<file path="config.mk">
export PLATFORM = asap7
export DESIGN_NAME = light_sequencer
export DESIGN_NICKNAME = d
export VERILOG_FILES = /design/src/rtl/tl_pkg.sv /design/src/rtl/tl_req_latch.sv /design/src/rtl/light_sequencer.sv
export SDC_FILE = /design/constraint.sdc
export NUM_CORES = 1
export LEC_CHECK = 0
export BUFFER_PORTS_ARGS = -buffer_cell BUFx2_ASAP7_75t_R
export CORE_AREA = 1.2 1.2 5.3 5.5
export CORNER = TC
export CTS_BUF_LIST = BUFx2_ASAP7_75t_R BUFx4_ASAP7_75t_R BUFx8_ASAP7_75t_R
export DETAILED_ROUTE_END_ITERATION = 7
export DIE_AREA = 0 0 6.5 6.7
export HOLD_SLACK_MARGIN = 15.0
export MAX_ROUTING_LAYER = M5
export PLACE_DENSITY = 0.8
export SLEW_MARGIN = 20
export SYNTH_ARGS = -nofsm -noshare
export SYNTH_HDL_FRONTEND = slang
export SYNTH_SLANG_ARGS = --single-unit
</file>
<file path="constraint.sdc">
# times in ps, capacitances in fF
create_clock -name clk1 -period 210 [get_ports clk1]
set_clock_uncertainty 5 [all_clocks]
set_input_delay 21 -clock clk1 [delete_from_list [all_inputs] [get_ports clk1]]
set_output_delay 21 -clock clk1 [all_outputs]
set_load 0.5 [all_outputs]
</file>
<file path="src/rtl/tl_pkg.sv">
// Shared types, light encodings and default durations for the traffic-light sequencer.
// Optional pedestrian phase is enabled with LIGHT_SEQUENCER_PED_WALK_EN.
package tl_pkg;

    localparam logic [2:0] LIGHT_R = 3'b100;
    localparam logic [2:0] LIGHT_Y = 3'b010;
    localparam logic [2:0] LIGHT_G = 3'b001;

    localparam int unsigned T_MAIN_GREEN_DEF = 10;
    localparam int unsigned T_SIDE_GREEN_DEF = 6;
    localparam int unsigned T_YELLOW_DEF     = 3;
    localparam int unsigned T_ALL_RED_DEF    = 1;
    localparam int unsigned T_WALK_DEF       = 5;

    typedef enum logic [2:0] {
        INIT,
        MAIN_G,
        MAIN_Y,
        RED_A,
        SIDE_G,
        SIDE_Y,
        RED_B
`ifdef LIGHT_SEQUENCER_PED_WALK_EN
        , WALK
`endif
    } tl_state_e;

    // Durations must fit the 4-bit timer load and be non-zero.
    function automatic logic dur_ok(input int unsigned d);
        dur_ok = (d >= 1) && (d <= 15);
    endfunction

endpackage

</file>
<file path="src/rtl/tl_req_latch.sv">
// Demand latch: set on any edge with i_set, cleared on any edge with i_clr.
// Clear wins when both are asserted on the same edge.
module tl_req_latch (
    input  logic clk,
    input  logic rst_n,
    input  logic i_set,
    input  logic i_clr,
    output logic o_q
);

    logic r_q;

    always_ff @(posedge clk or negedge rst_n) begin
        if (!rst_n) begin
            r_q <= 1'b0;
        end else if (i_clr) begin
            r_q <= 1'b0;
        end else if (i_set) begin
            r_q <= 1'b1;
        end
    end

    assign o_q = r_q;

endmodule

</file>
<file path="src/rtl/light_sequencer.sv">
// Two-road traffic-light sequencer driving an external one-shot timer.
// Define LIGHT_SEQUENCER_PED_WALK_EN to add the pedestrian WALK phase (ped_req/walk ports).
module light_sequencer
    import tl_pkg::*;
#(
    parameter int unsigned T_MAIN_GREEN = T_MAIN_GREEN_DEF,
    parameter int unsigned T_SIDE_GREEN = T_SIDE_GREEN_DEF,
    parameter int unsigned T_YELLOW     = T_YELLOW_DEF,
    parameter int unsigned T_ALL_RED    = T_ALL_RED_DEF
`ifdef LIGHT_SEQUENCER_PED_WALK_EN
    , parameter int unsigned T_WALK     = T_WALK_DEF
`endif
) (
    input  logic       clk1,
    input  logic       rst_n,
    input  logic       car_side,
    input  logic       expired,
`ifdef LIGHT_SEQUENCER_PED_WALK_EN
    input  logic       ped_req,
    output logic       walk,
`endif
    output logic [3:0] value,
    output logic       start_timer,
    output logic [2:0] main_light,
    output logic [2:0] side_light
);

    if (!dur_ok(T_MAIN_GREEN) || !dur_ok(T_SIDE_GREEN) ||
        !dur_ok(T_YELLOW) || !dur_ok(T_ALL_RED)
`ifdef LIGHT_SEQUENCER_PED_WALK_EN
        || !dur_ok(T_WALK)
`endif
       ) begin : g_bad_duration
        $error("light_sequencer: duration parameters must lie in 1..15");
    end

    tl_state_e  r_state;
    tl_state_e  w_next;
    logic       w_arm;
    logic [3:0] w_dur;
    logic [3:0] r_value;
    logic       r_start;
    logic       w_car_q;
    logic       w_demand;

    function automatic logic [3:0] dur_of(input tl_state_e s);
        case (s)
            MAIN_G:         dur_of = 4'(T_MAIN_GREEN);
            MAIN_Y, SIDE_Y: dur_of = 4'(T_YELLOW);
            SIDE_G:         dur_of = 4'(T_SIDE_GREEN);
`ifdef LIGHT_SEQUENCER_PED_WALK_EN
            WALK:           dur_of = 4'(T_WALK);
`endif
            default:        dur_of = 4'(T_ALL_RED);
        endcase
    endfunction

    tl_req_latch u_car_latch (
        .clk   (clk1),
        .rst_n (rst_n),
        .i_set (car_side),
        .i_clr (w_arm && (w_next == SIDE_G)),
        .o_q   (w_car_q)
    );

`ifdef LIGHT_SEQUENCER_PED_WALK_EN
    logic w_ped_q;

    tl_req_latch u_ped_latch (
        .clk   (clk1),
        .rst_n (rst_n),
        .i_set (ped_req),
        .i_clr (w_arm && (w_next == WALK)),
        .o_q   (w_ped_q)
    );

    assign w_demand = w_car_q | w_ped_q;
`else
    assign w_demand = w_car_q;
`endif

    always_ff @(posedge clk1 or negedge rst_n) begin
        if (!rst_n) begin
            r_state <= INIT;
            r_start <= 1'b0;
            r_value <= '0;
        end else begin
            r_state <= w_next;
            r_start <= w_arm;
            if (w_arm) begin
                r_value <= w_dur;
            end
        end
    end

    // r_start marks the arm cycle; an expiry seen then belongs to the previous timer run.
    always_comb begin
        w_next = r_state;
        w_arm  = 1'b0;
        if (r_state == INIT) begin
            w_next = RED_B;
            w_arm  = 1'b1;
        end else if (expired && !r_start) begin
            w_arm = 1'b1;
            case (r_state)
                MAIN_G:  w_next = w_demand ? MAIN_Y : MAIN_G;
                MAIN_Y:  w_next = RED_A;
`ifdef LIGHT_SEQUENCER_PED_WALK_EN
                RED_A:   w_next = w_ped_q ? WALK : SIDE_G;
                WALK:    w_next = w_car_q ? SIDE_G : RED_B;
`else
                RED_A:   w_next = SIDE_G;
`endif
                SIDE_G:  w_next = SIDE_Y;
                SIDE_Y:  w_next = RED_B;
                RED_B:   w_next = MAIN_G;
                default: w_next = RED_B;
            endcase
        end
        w_dur = dur_of(w_next);
    end

    always_comb begin
        main_light = LIGHT_R;
        side_light = LIGHT_R;
`ifdef LIGHT_SEQUENCER_PED_WALK_EN
        walk       = (r_state == WALK);
`endif
        case (r_state)
            MAIN_G:  main_light = LIGHT_G;
            MAIN_Y:  main_light = LIGHT_Y;
            SIDE_G:  side_light = LIGHT_G;
            SIDE_Y:  side_light = LIGHT_Y;
            default: ;
        endcase
    end

    assign value       = r_value;
    assign start_timer = r_start;

endmodule

</file>
Yosys cells after proc, flatten, opt, wreduce, memory -nomap -nowiden. Cells that the tools add are included.

Input bits: 4. Word-level logic and storage cells: 31. Output and inout bits: 11. Flip-flop bits (word level): 9.

Reductions and logical operators: 6. Mux-type cells: 11. Eq/ne operators: 10.

Operators with widths (number): $eq 3x3->1 const B (5); $pmux 3 s5 (1); $pmux 3 s2 (2); $pmux 4 s3 (1); $eq 3x2->1 const B (3); $eq 3x1->1 const B (2); $mux 3 (2); $mux 1 (4); $logic_not 3->1 (1); $logic_and 1x1->1 (2); $mux 2 (1); $reduce_bool 2->1 (1); $reduce_or 2->1 (1); $logic_not 1->1 (1).

Depth between registers and ports, before layout. Gate-level depths: netlist of the first run.

Depth after elaboration: 7. Gate-level depth with buffers: 4. Mapped depth without buffers: 3.

Hierarchy. Synthesis of the first run repeated with hierarchy kept, for this count alone.

Cell total of the unflattened synthesis: 61. Area total of the unflattened synthesis: 8.442 um^2.

By module, submodules not included: light_sequencer (seq. area each 3.033 um^2, instances 1, area an instance 7.786 um^2, cells an instance 56); tl_req_latch (seq. area each 0.379 um^2, instances 1, area an instance 0.656 um^2, cells an instance 5).

Worst setup path before layout of the first run. Ideal clock, no wire load.

Kind: register -> register. Start: register r_state[1]. End: register r_value[2], in the netlist value[2]. Library setup time: 19.0 ps. Setup slack: 27.1 ps. Period minus slack after synthesis: 182.9 ps. Stages on the path, launching flop included: 5. Path buffers: 1. Data required time: 186.0 ps. Arrival time: 158.9 ps. Cell sequence: DFFASRHQNx1 BUFx2 INVx1 AND2x2 AO21x1.

Longest elaborated chain between the ends: 7. Elaborated cells between the ends (all ways): 16. Classes of those cells: eq/ne: 9; mux: 5; reduce/logical: 2.

RTL lines: start: declaration (line light_sequencer.sv:37) `tl_state_e r_state;`; start signal: assignment (line light_sequencer.sv:88) `r_state <= w_next;`; $eq 3x3->1, or another cell as far along (line light_sequencer.sv:105) `case (r_state)`; $pmux 3 s5 (line light_sequencer.sv:105); $mux 3 (line light_sequencer.sv:103) `end else if (expired && !r_start) begin`; $mux 3 (line light_sequencer.sv:100) `if (r_state == INIT) begin`; $eq 3x2->1 / $eq 3x3->1 (equally long branches) (line light_sequencer.sv:47) `case (s)`; $reduce_or 2->1 (line light_sequencer.sv:47); $pmux 4 s3 (line light_sequencer.sv:47); end signal: assignment (line light_sequencer.sv:91) `r_value <= w_dur;`; end: declaration (line light_sequencer.sv:41) `logic [3:0] r_value;`.

Several ways; a longest one is shown, not always the timed one. A chain may end at the register's enable or synchronous reset.

Worst setup path after layout of the first run.
Start: register r_state[2]. End: output port main_light[2].

Longest elaborated chain between the ends: 2. Elaborated cells between the ends (all ways): 3. Classes of those cells: eq/ne: 2; mux: 1.

RTL lines: $eq 3x2->1 / $eq 3x1->1 (equally long branches) (line light_sequencer.sv:129) `case (r_state)`; $pmux 3 s2 (*) (line light_sequencer.sv:129); end: declaration (line light_sequencer.sv:24) `output logic [2:0] main_light,`.

Every way passes the cells marked *; elsewhere a longest branch is shown, timed or not.

==> impl_metrics.toml, run 1 <==
[logic_synthesis]
synthCells = 58
yosys_warnings = 1
ys_types = 22
seq_area_frac_synth = 0.4317
ys_ff_latch = 9
syn_area_sq_um = 7.902
avgSynthCellArea_sq_um = 0.1362

[outcome]
violations = "negative setup slack"
status = "finished with violations"

[critical_path]
path_class = "reg2out"
endpoint_kind = "output port"
cp-start-kind = "flip-flop"
crit_chain = "NAND2x1, NOR2x1, NOR2x1, BUFx3"
critPathMaxFanout = 5
slowest_stage = "DFFASRHQNx1"
critPathMaxStageDelay_ps = 82
worstPathRequired_ps = 184
path_common_cell = "NOR2x1"
cp_data_arrival_time_ps = 206

[pwr]
intPower_mw = 0.2252
power_density_mw_per_mm2 = 30290
p_clk_frac = 0.103
peakVddDrop_v = 0.007115
comb_power_share = 0.603
static-leakage-power_nw = 8.806
power.switching_mw = 0.1334
power_frac_seq = 0.294
switching_share = 0.3720

[drt]
vias = 695
drc = 0
dr.pass1.iters = 2
drt-vias-per-instance = 5.430
drt-initial-drc-count = 7
ant_nets = 0
wl_per_cell_microns = 1.445
wl_microns = 185

[grt]
grt_pass1_wl_microns = 300
grt_max_degree = 10
grt_pass1_vias = 663
grt-ovfl-total = 0
track_usage = 0.07450

[layout]
design_area_sq_um = 11.84
layout-drive-gt1-share = 0.4796
fillers = 99
finish.utilization = 0.7218
regArea_sq_um = 3.412
antenna_cells = 0
multi_input_area_sq_um = 3.762
nets = 103
area_growth_pct = 49.82

[place]
dp_hpwl_microns = 126.9
place_congestion = 0.5338
port_buffers = 14
dpl_worst_slack_ps = 9.172
placed_cell_area_sq_um = 10.05

[die]
core_area_sq_um = 16.40
io_pins = 15
fp.dieH_microns = 6.700
initial_core_util = 0.4818
die_w_microns = 6.500
num_rows = 15
dieArea_sq_um = 43.55

[sta]
finalCritPeriodShare = 1.105
rsz0062_at_grt = "yes"
worstMarginPinSlew_ps = 61.75
maxSlewViolCount = 0
fin_crit_ps = 232.1
worst_slack_ps = -22.08
relSlewSlack = 0.8070
hold_viol_final = 0
tns_ps = -82.64
worst_hold_slack_ps = 18.70
fmax_mhz = 4309
finalSetupViolCount = 8

[clock_network]
root_buffer = "BUFx2"
cts_max_path_buffers = 2
cts_buffers = 3
htree_levels = 1
clk_pin_slew_ps = 18
cts_sinks = 9
tritoncts = "done"
clock_latency_ps = 39

[flow_run]
drv_cap = 0

[worst_hold_path]
min_path_type = "in2async"
==> power by group through the flow <==
stage	combinational, mW	sequential [mW]	clock (mW)
after global placement	0.155	0.107	0
after CTS	0.189	0.105	0.0374
final	0.216	0.105	0.0369
after floorplan	0.128	0.0966	0
after global routing	0.228	0.107	0.0396
after detailed placement	0.157	0.108	0
==> path summary, 6_finish.rpt <==
check / startpoint / to / slack, ps / cells past startpoint
setup / recovery: r_state[2] / main_light[2] / -22 / 4
hold / removal: rst_n / value[0] / 19 / 4
setup reg to reg: r_state[2] / value[3] / -2 / 4
hold reg to reg: value[1] / value[1] / 66 / 1
max in group asynchronous: rst_n / value[2] / 166 / 4
min in group clk1: expired / start_timer / 19 / 3
==> cell usage after synthesis <==
cell type | instances | area, sq um
AO21x1 | 7 | 0.6124
TIEHIx1 | 1 | 0.04374
AND2x2 | 4 | 0.3499
AOI221x1 | 1 | 0.2041
AO32x1 | 1 | 0.1166
OA211x2 | 2 | 0.2333
INVx1 | 9 | 0.3937
NOR2x1 | 3 | 0.2624
AND4x1 | 1 | 0.1021
AO22x1 | 2 | 0.2624
AND3x1 | 4 | 0.3499
OR4x1 | 1 | 0.1021
BUFx6f | 2 | 0.2916
OA21x2 | 1 | 0.1021
NAND2x1 | 4 | 0.3499
AO221x1 | 1 | 0.1458
BUFx2 | 1 | 0.07290
OR3x1 | 1 | 0.08748
AO211x2 | 1 | 0.2333
INVx2 | 1 | 0.05832
AOI21x1 | 1 | 0.1166
DFFASRHQNx1 | 9 | 3.412
==> logic make-up (layout without fill, tap and decap cells) <==
group                  after synthesis  count (layout)  synth area share
other                                1               9          0.005535
flip-flops                           9               9            0.4317
AND/OR/NAND/NOR                     18              18            0.2030
AO/OA/AOI/OAI                       17              17            0.2565
buffers and inverters               13              45            0.1033
==> cells in the final DEF, fill, tap and decap left out, types with 2 or more instances in the layout <==
cell type	netlist	routed
OA211x2	2	2
DFFASRHQNx1	9	9
NAND2x1	4	3
AO21x1	7	7
BUFx3	0	12
AND3x1	4	4
NOR2x1	3	2
INVx1	9	9
BUFx2	1	20
AND2x2	4	4
BUFx6f	2	3
TIEHIx1	1	9
==> sequential cells by signal (all words and copies together) (netlist names) <==
| signal | count |
|---|---|
| u_car_latch.o_q | 1 |
| value | 4 |
| r_state | 3 |
| start_timer | 1 |
==> per-layer routing <==
| layer | routed length, microns | track usage | vias to the layer above | part of all wire |
|---|---|---|---|---|
| M7 | 0 | - | - | 0 |
| M2 | 70 | 0.1082 | 383 | 0.38 |
| M6 | 0 | - | 0 | 0 |
| M3 | 92 | 0.1212 | 38 | 0.50 |
| M1 | - | - | 267 | - |
| M5 | 8 | 0.03189 | 0 | 0.043 |
| M4 | 14 | 0.01746 | 7 | 0.076 |
==> critical path: cells and delay by family (launching register included) <==
family        cells  cell delay, ps
simple gates      3              67
flops             1              82
buf+inv           1              17
==> cell type report <==
class / instances / share of cell area
multi-input combinational: 35 / 0.3177
sequential: 9 / 0.2882
inverter: 10 / 0.03818
clock buffer: 4 / 0.02463
timing repair buffer: 31 / 0.2241
tie: 9 / 0.03325
tap: 30 / 0.07389
==> repair_timing <==
action,CTS,global route
gates resized for setup,5,6
endpoints found under the hold margin,11,0
setup endpoints to repair,6,10
pin swaps,3,6
hold buffers,6,0
setup buffers,5,3
==> per-stage QoR <==
step | power (mW) | cells
after floorplan | 0.2241 | 66
after global routing | 0.3750 | 128
after CTS | 0.3311 | 125
final | 0.3586 | 128
after global placement | 0.2624 | 110
after detailed placement | 0.2647 | 110
(Power assumes the default switching activity.)
==> run 2: changes to the inputs <==
Clock period 210 ps to 290 ps, I/O delays scaled along.
==> run 2 against run 1 <==
- die area stayed put
- design area is 12% lower
- hold slack better by 4.9 ps
- clock-buffer cell count stayed put
- power is 42% lower
- critical endpoint unchanged
- the run now ends clean
- global-route usage is 1.4 points lower
==> impl_metrics.toml, run 2 (synthesized netlist as in run 1, its figures left out) <==
[outcome]
status = "completed"

[clock_network]
clock_latency_ps = 38
root_buffer = "BUFx2"
htree_levels = 1
clk_pin_slew_ps = 19
tritoncts = "done"
cts_sinks = 9
cts_buffers = 3
postCtsSetupRepairBufs = 0
cts_max_path_buffers = 2

[layout]
final_cell_mix = "BUFx2 (23), INVx1 (9), DFFASRHQNx1 (9), TIEHIx1 (9), AO21x1 (7)"
fillers = 101
antenna_cells = 0
nets = 91
largest_register_ffs = 4
finish.utilization = 0.6364
layout-drive-gt1-share = 0.3721
regArea_sq_um = 3.412
area_growth_pct = 32.11
final_common_cell = "BUFx2"
multi_input_area_sq_um = 3.630

[critical_path]
slowest_stage = "DFFASRHQNx1"
endpoint_kind = "output port"
path_class = "reg2out"
worstPathRequired_ps = 256
critPathMaxFanout = 14
critPathMaxStageDelay_ps = 101
path_common_cell = "NOR2x1"
crit_chain = "NAND2x1, NOR2x1, NOR2x1, BUFx2"
cp-start-kind = "flip-flop"
cp_data_arrival_time_ps = 236

[grt]
grt-ovfl-total = 0
track_usage = 0.06061
groute.layer.m2.usage = 0.09948
grt_pass1_vias = 590
grt_max_degree = 15
grtUsagem3 = 0.08994
m4_usage = 0.01552
grt_pass1_wl_microns = 254
busiest_layer = "M2"

[drt]
wl_per_cell_microns = 1.328
drt-vias-per-instance = 5.422
drt-initial-drc-count = 10
drc = 0
wl_microns = 154
dr.pass1.iters = 3
vias = 629
ant_nets = 0

[pwr]
peakVddDrop_v = 0.005049
static-leakage-power_nw = 6.638
power_density_mw_per_mm2 = 20000

[worst_hold_path]
min_path_type = "in2reg"

[sta]
tns_ps = 0
finalSetupViolCount = 0
finalCritPeriodShare = 0.9316
relSlewSlack = 0.6677
fin_crit_ps = 270.2
rsz0062_at_grt = "no"
fmax_mhz = 3701
maxSlewViolCount = 0
worstMarginPinSlew_ps = 106.3
hold_viol_final = 0

[place]
port_buffers = 14
place_congestion = 0.5367
dp_hpwl_microns = 110.9

[flow_run]
drv_cap = 0

[die]
num_rows = 15
core_area_sq_um = 16.40
io_pins = 15
die_w_microns = 6.500
fp.dieH_microns = 6.700
dieArea_sq_um = 43.55
initial_core_util = 0.4818
[run 2: layer usage]
| metal | vias up | wire, microns | part of all wire |
|---|---|---|---|
| M4 | 5 | 16 | 0.10 |
| M3 | 39 | 71 | 0.46 |
| M6 | 0 | 0 | 0 |
| M1 | 243 | - | - |
| M2 | 342 | 60 | 0.39 |
| M5 | 0 | 6 | 0.039 |
| M7 | - | 0 | 0 |
[run 2: worst max-delay path: cells and delay by family (launching register included)]
family / cells / cell delay [ps]
simple gates: 3 / 75
flops: 1 / 101
buf+inv: 1 / 20
[run 2: final timing paths]
path	cells past startpoint	slack, ps	from	to
hold reg to reg	1	62	value[1]	value[1]
hold / removal	3	24	car_side	u_car_latch.o_q
max in group asynchronous	4	237	rst_n	value[0]
setup / recovery	4	20	r_state[1]	main_light[2]
min in group asynchronous	4	28	rst_n	start_timer
setup reg to reg	3	71	r_state[0]	r_state[1]
[run 2: what timing repair did]
| item | in CTS | in global routing |
|---|---|---|
| hold buffers | 5 | 0 |
| hold endpoints to repair | 11 | 0 |
| gates resized for setup | 0 | 0 |
[run 2: through the flow]
| step | hold WS (ps) | total power, mW | setup slack (ps) | area [sq um] | instances |
|---|---|---|---|---|---|
| floorplan | 2.837 | 0.1623 | 107.1 | 8.252 | 66 |
| global placement | 25.53 | 0.1802 | 70.33 | 9.783 | 107 |
| detailed placement | 25.82 | 0.1814 | 66.43 | 9.783 | 107 |
| CTS | 23.83 | 0.2088 | 21.01 | 10.44 | 116 |
| global route | 22.09 | 0.2184 | 10.56 | 10.44 | 116 |
| finish | 23.56 | 0.2088 | 19.82 | 10.44 | 116 |
[run 2: layout make-up]
class,instances,share of cell area
Multi-Input combinational cell,35,0.3478
Sequential cell,9,0.3268
Timing Repair Buffer,19,0.1327
Tap cell,30,0.08380
Inverter,10,0.04330
Tie cell,9,0.03771
Clock buffer,4,0.02793
[run 2: power breakdown]
| part | leakage [nW] | total, mW | switching (mW) | internal (mW) |
|---|---|---|---|---|
| registers | 1.63 | 0.0854 | 0.0269 | 0.0585 |
| clock network | 0.273 | 0.0266 | 0.0126 | 0.0139 |
| logic | 4.73 | 0.0968 | 0.0429 | 0.0539 |
| total | 6.64 | 0.209 | 0.0825 | 0.126 |
==> run 3: changes to the inputs <==
Settings changed: CORE_AREA 1.2 1.2 5.3 5.5 to default, CORE_MARGIN from default to 1.2, CORE_UTILIZATION from default to 49, DIE_AREA 0 0 6.5 6.7 to default, PLACE_DENSITY 0.8 to 0.84.
Clock period 290 ps to 222 ps, I/O delays scaled along.
==> run 3 against run 2 <==
- the flow now finishes with violations (negative setup slack)
- critical path depth up 1
- global-route usage up 1.1 points
- via count up 8.6%
- sequential share of layout area down 2.2 points
- routed wire length up 15%
- register-to-register slack worse by 61 ps
- power up 49%
- clock-buffer cell count unchanged
- utilization up 12 points
- flip-flop and latch count unchanged
- combinational power up 87%
- non-clock buffer count up 8
==> impl_metrics.toml, run 3 (synthesized netlist as in run 1, its figures left out) <==
[grt]
grt_pass1_wl_microns = 285
groute.layer.m2.usage = 0.1031
grt-ovfl-total = 0
grt_max_degree = 10
grtUsagem3 = 0.1143
m4_usage = 0.01514
grt_pass1_vias = 658
track_usage = 0.07115
busiest_layer = "M3"

[critical_path]
reg2reg_from = "r_state[2]"
reg2regPathDepth = 5
endpoint = "main_light[2]"
cp_data_arrival_time_ps = 200
endpoint_kind = "output port"
path_class = "reg2out"
slowest_stage = "DFFASRHQNx1"
cp-start-kind = "flip-flop"
crit_chain = "BUFx6f, BUFx3, NOR2x1, NOR2x1, BUFx3"
critPathMaxFanout = 8
worstPathRequired_ps = 195
ff2ff_setup_slack_ps = 10
r2r_end = "value[2]"
startpoint = "r_state[0]"
critPathMaxStageDelay_ps = 62

[layout]
area_growth_pct = 41.70
final_common_cell = "BUFx2"
design_area_sq_um = 11.20
final_cell_mix = "BUFx2 (20), BUFx3 (10), DFFASRHQNx1 (9), TIEHIx1 (9), INVx1 (8)"
fin_cells = 122
layout-drive-gt1-share = 0.4362
largest_register_ffs = 4
finish.utilization = 0.7515
regArea_sq_um = 3.412
fillers = 82
antenna_cells = 0
multi_input_area_sq_um = 3.630
nets = 99

[pwr]
static-leakage-power_nw = 7.967
peakVddDrop_v = 0.005726
p_total_mw = 0.3116
power_density_mw_per_mm2 = 27830

[sta]
maxSlewViolCount = 0
fin_crit_ps = 226.8
finalSetupViolCount = 3
hold_viol_final = 0
fmax_mhz = 4410
relSlewSlack = 0.8098
worstMarginPinSlew_ps = 60.87
finalCritPeriodShare = 1.021
worst_hold_slack_ps = 15.67
worst_slack_ps = -4.761
rsz0062_at_grt = "yes"

[clock_network]
cts_buffers = 3
cts_max_path_buffers = 2
tritoncts = "done"
clock_latency_ps = 40
htree_levels = 1
clk_pin_slew_ps = 21
root_buffer = "BUFx2"
cts_sinks = 9

[place]
place_inst = 107
place_congestion = 0.5415
port_buffers = 14
dp_hpwl_microns = 122
placed_cell_area_sq_um = 9.900

[drt]
drc = 0
ant_nets = 0
dr.pass1.iters = 2
drt-vias-per-instance = 5.598
wl_per_cell_microns = 1.451
drt-initial-drc-count = 15
vias = 683
wl_microns = 177

[die]
fp.dieH_microns = 6.415
num_rows = 14
die_w_microns = 6.415
initial_core_util = 0.5303
core_area_sq_um = 14.90
dieArea_sq_um = 41.15
io_pins = 15

[outcome]
violations = "negative setup slack"
status = "finished with violations"

[flow_run]
drv_cap = 0

[worst_hold_path]
min_path_type = "in2reg"
## run 3: cell count changes in the layout (fill, tap and decap cells not counted), sizes merged
cell / before / now
BUF: 23 / 31
## run 3: timing repair
item | CTS | global route
gates resized for setup | 0 | 4
setup buffers | 5 | 1
hold buffers | 5 | 0
endpoints found under the hold margin | 11 | 0
endpoints found under the setup margin | 6 | 5
pin swaps | 1 | 2
## run 3: worst min-delay path by stage
stage / startpoint / to / slack (ps) / depth (start not counted)
2_1_floorplan: rst_n / r_state[0] / -4 / 0
4_1_cts: car_side / u_car_latch.o_q / 17 / 3
5_1_grt: car_side / u_car_latch.o_q / 15 / 3
6_report: car_side / u_car_latch.o_q / 16 / 3
3_3_place_gp: rst_n / u_car_latch.o_q / 18 / 1
3_5_place_dp: rst_n / u_car_latch.o_q / 19 / 1
## run 3: cell type report
cell class,count,share of cell area
sequential,9,0.3047
tap,28,0.07292
multi-input combinational,35,0.3242
timing repair buffer,27,0.1953
tie,9,0.03516
inverter,10,0.04167
clock buffer,4,0.02604
## run 3: power breakdown
| group | switching [mW] | internal (mW) |
|---|---|---|
| Clock | 0.0178 | 0.0182 |
| Combinational | 0.0819 | 0.0991 |
| Sequential | 0.0184 | 0.0762 |
| Total | 0.118 | 0.194 |
## run 3: metal layers
layer	routed length, microns	up-vias
M1	-	259
M2	64	373
M3	91	42
M4	9	9
M5	10	0
M6	0	0
M7	0	-
## run 3: critical path, delay by kind of cell (launching register included)
| kind | cells | cell delay (ps) |
|---|---|---|
| and+or+nand+nor | 2 | 30 |
| buffers and inverters | 3 | 66 |
| DFF | 1 | 62 |
## run 3: per-stage QoR
stage	setup slack [ps]	setup TNS (ps)
5_1_grt	-9.069	-20.54
2_1_floorplan	39.13	0
4_1_cts	-1.916	-1.964
3_5_place_dp	21.33	0
3_3_place_gp	21.62	0
6_report	-4.761	-7.936
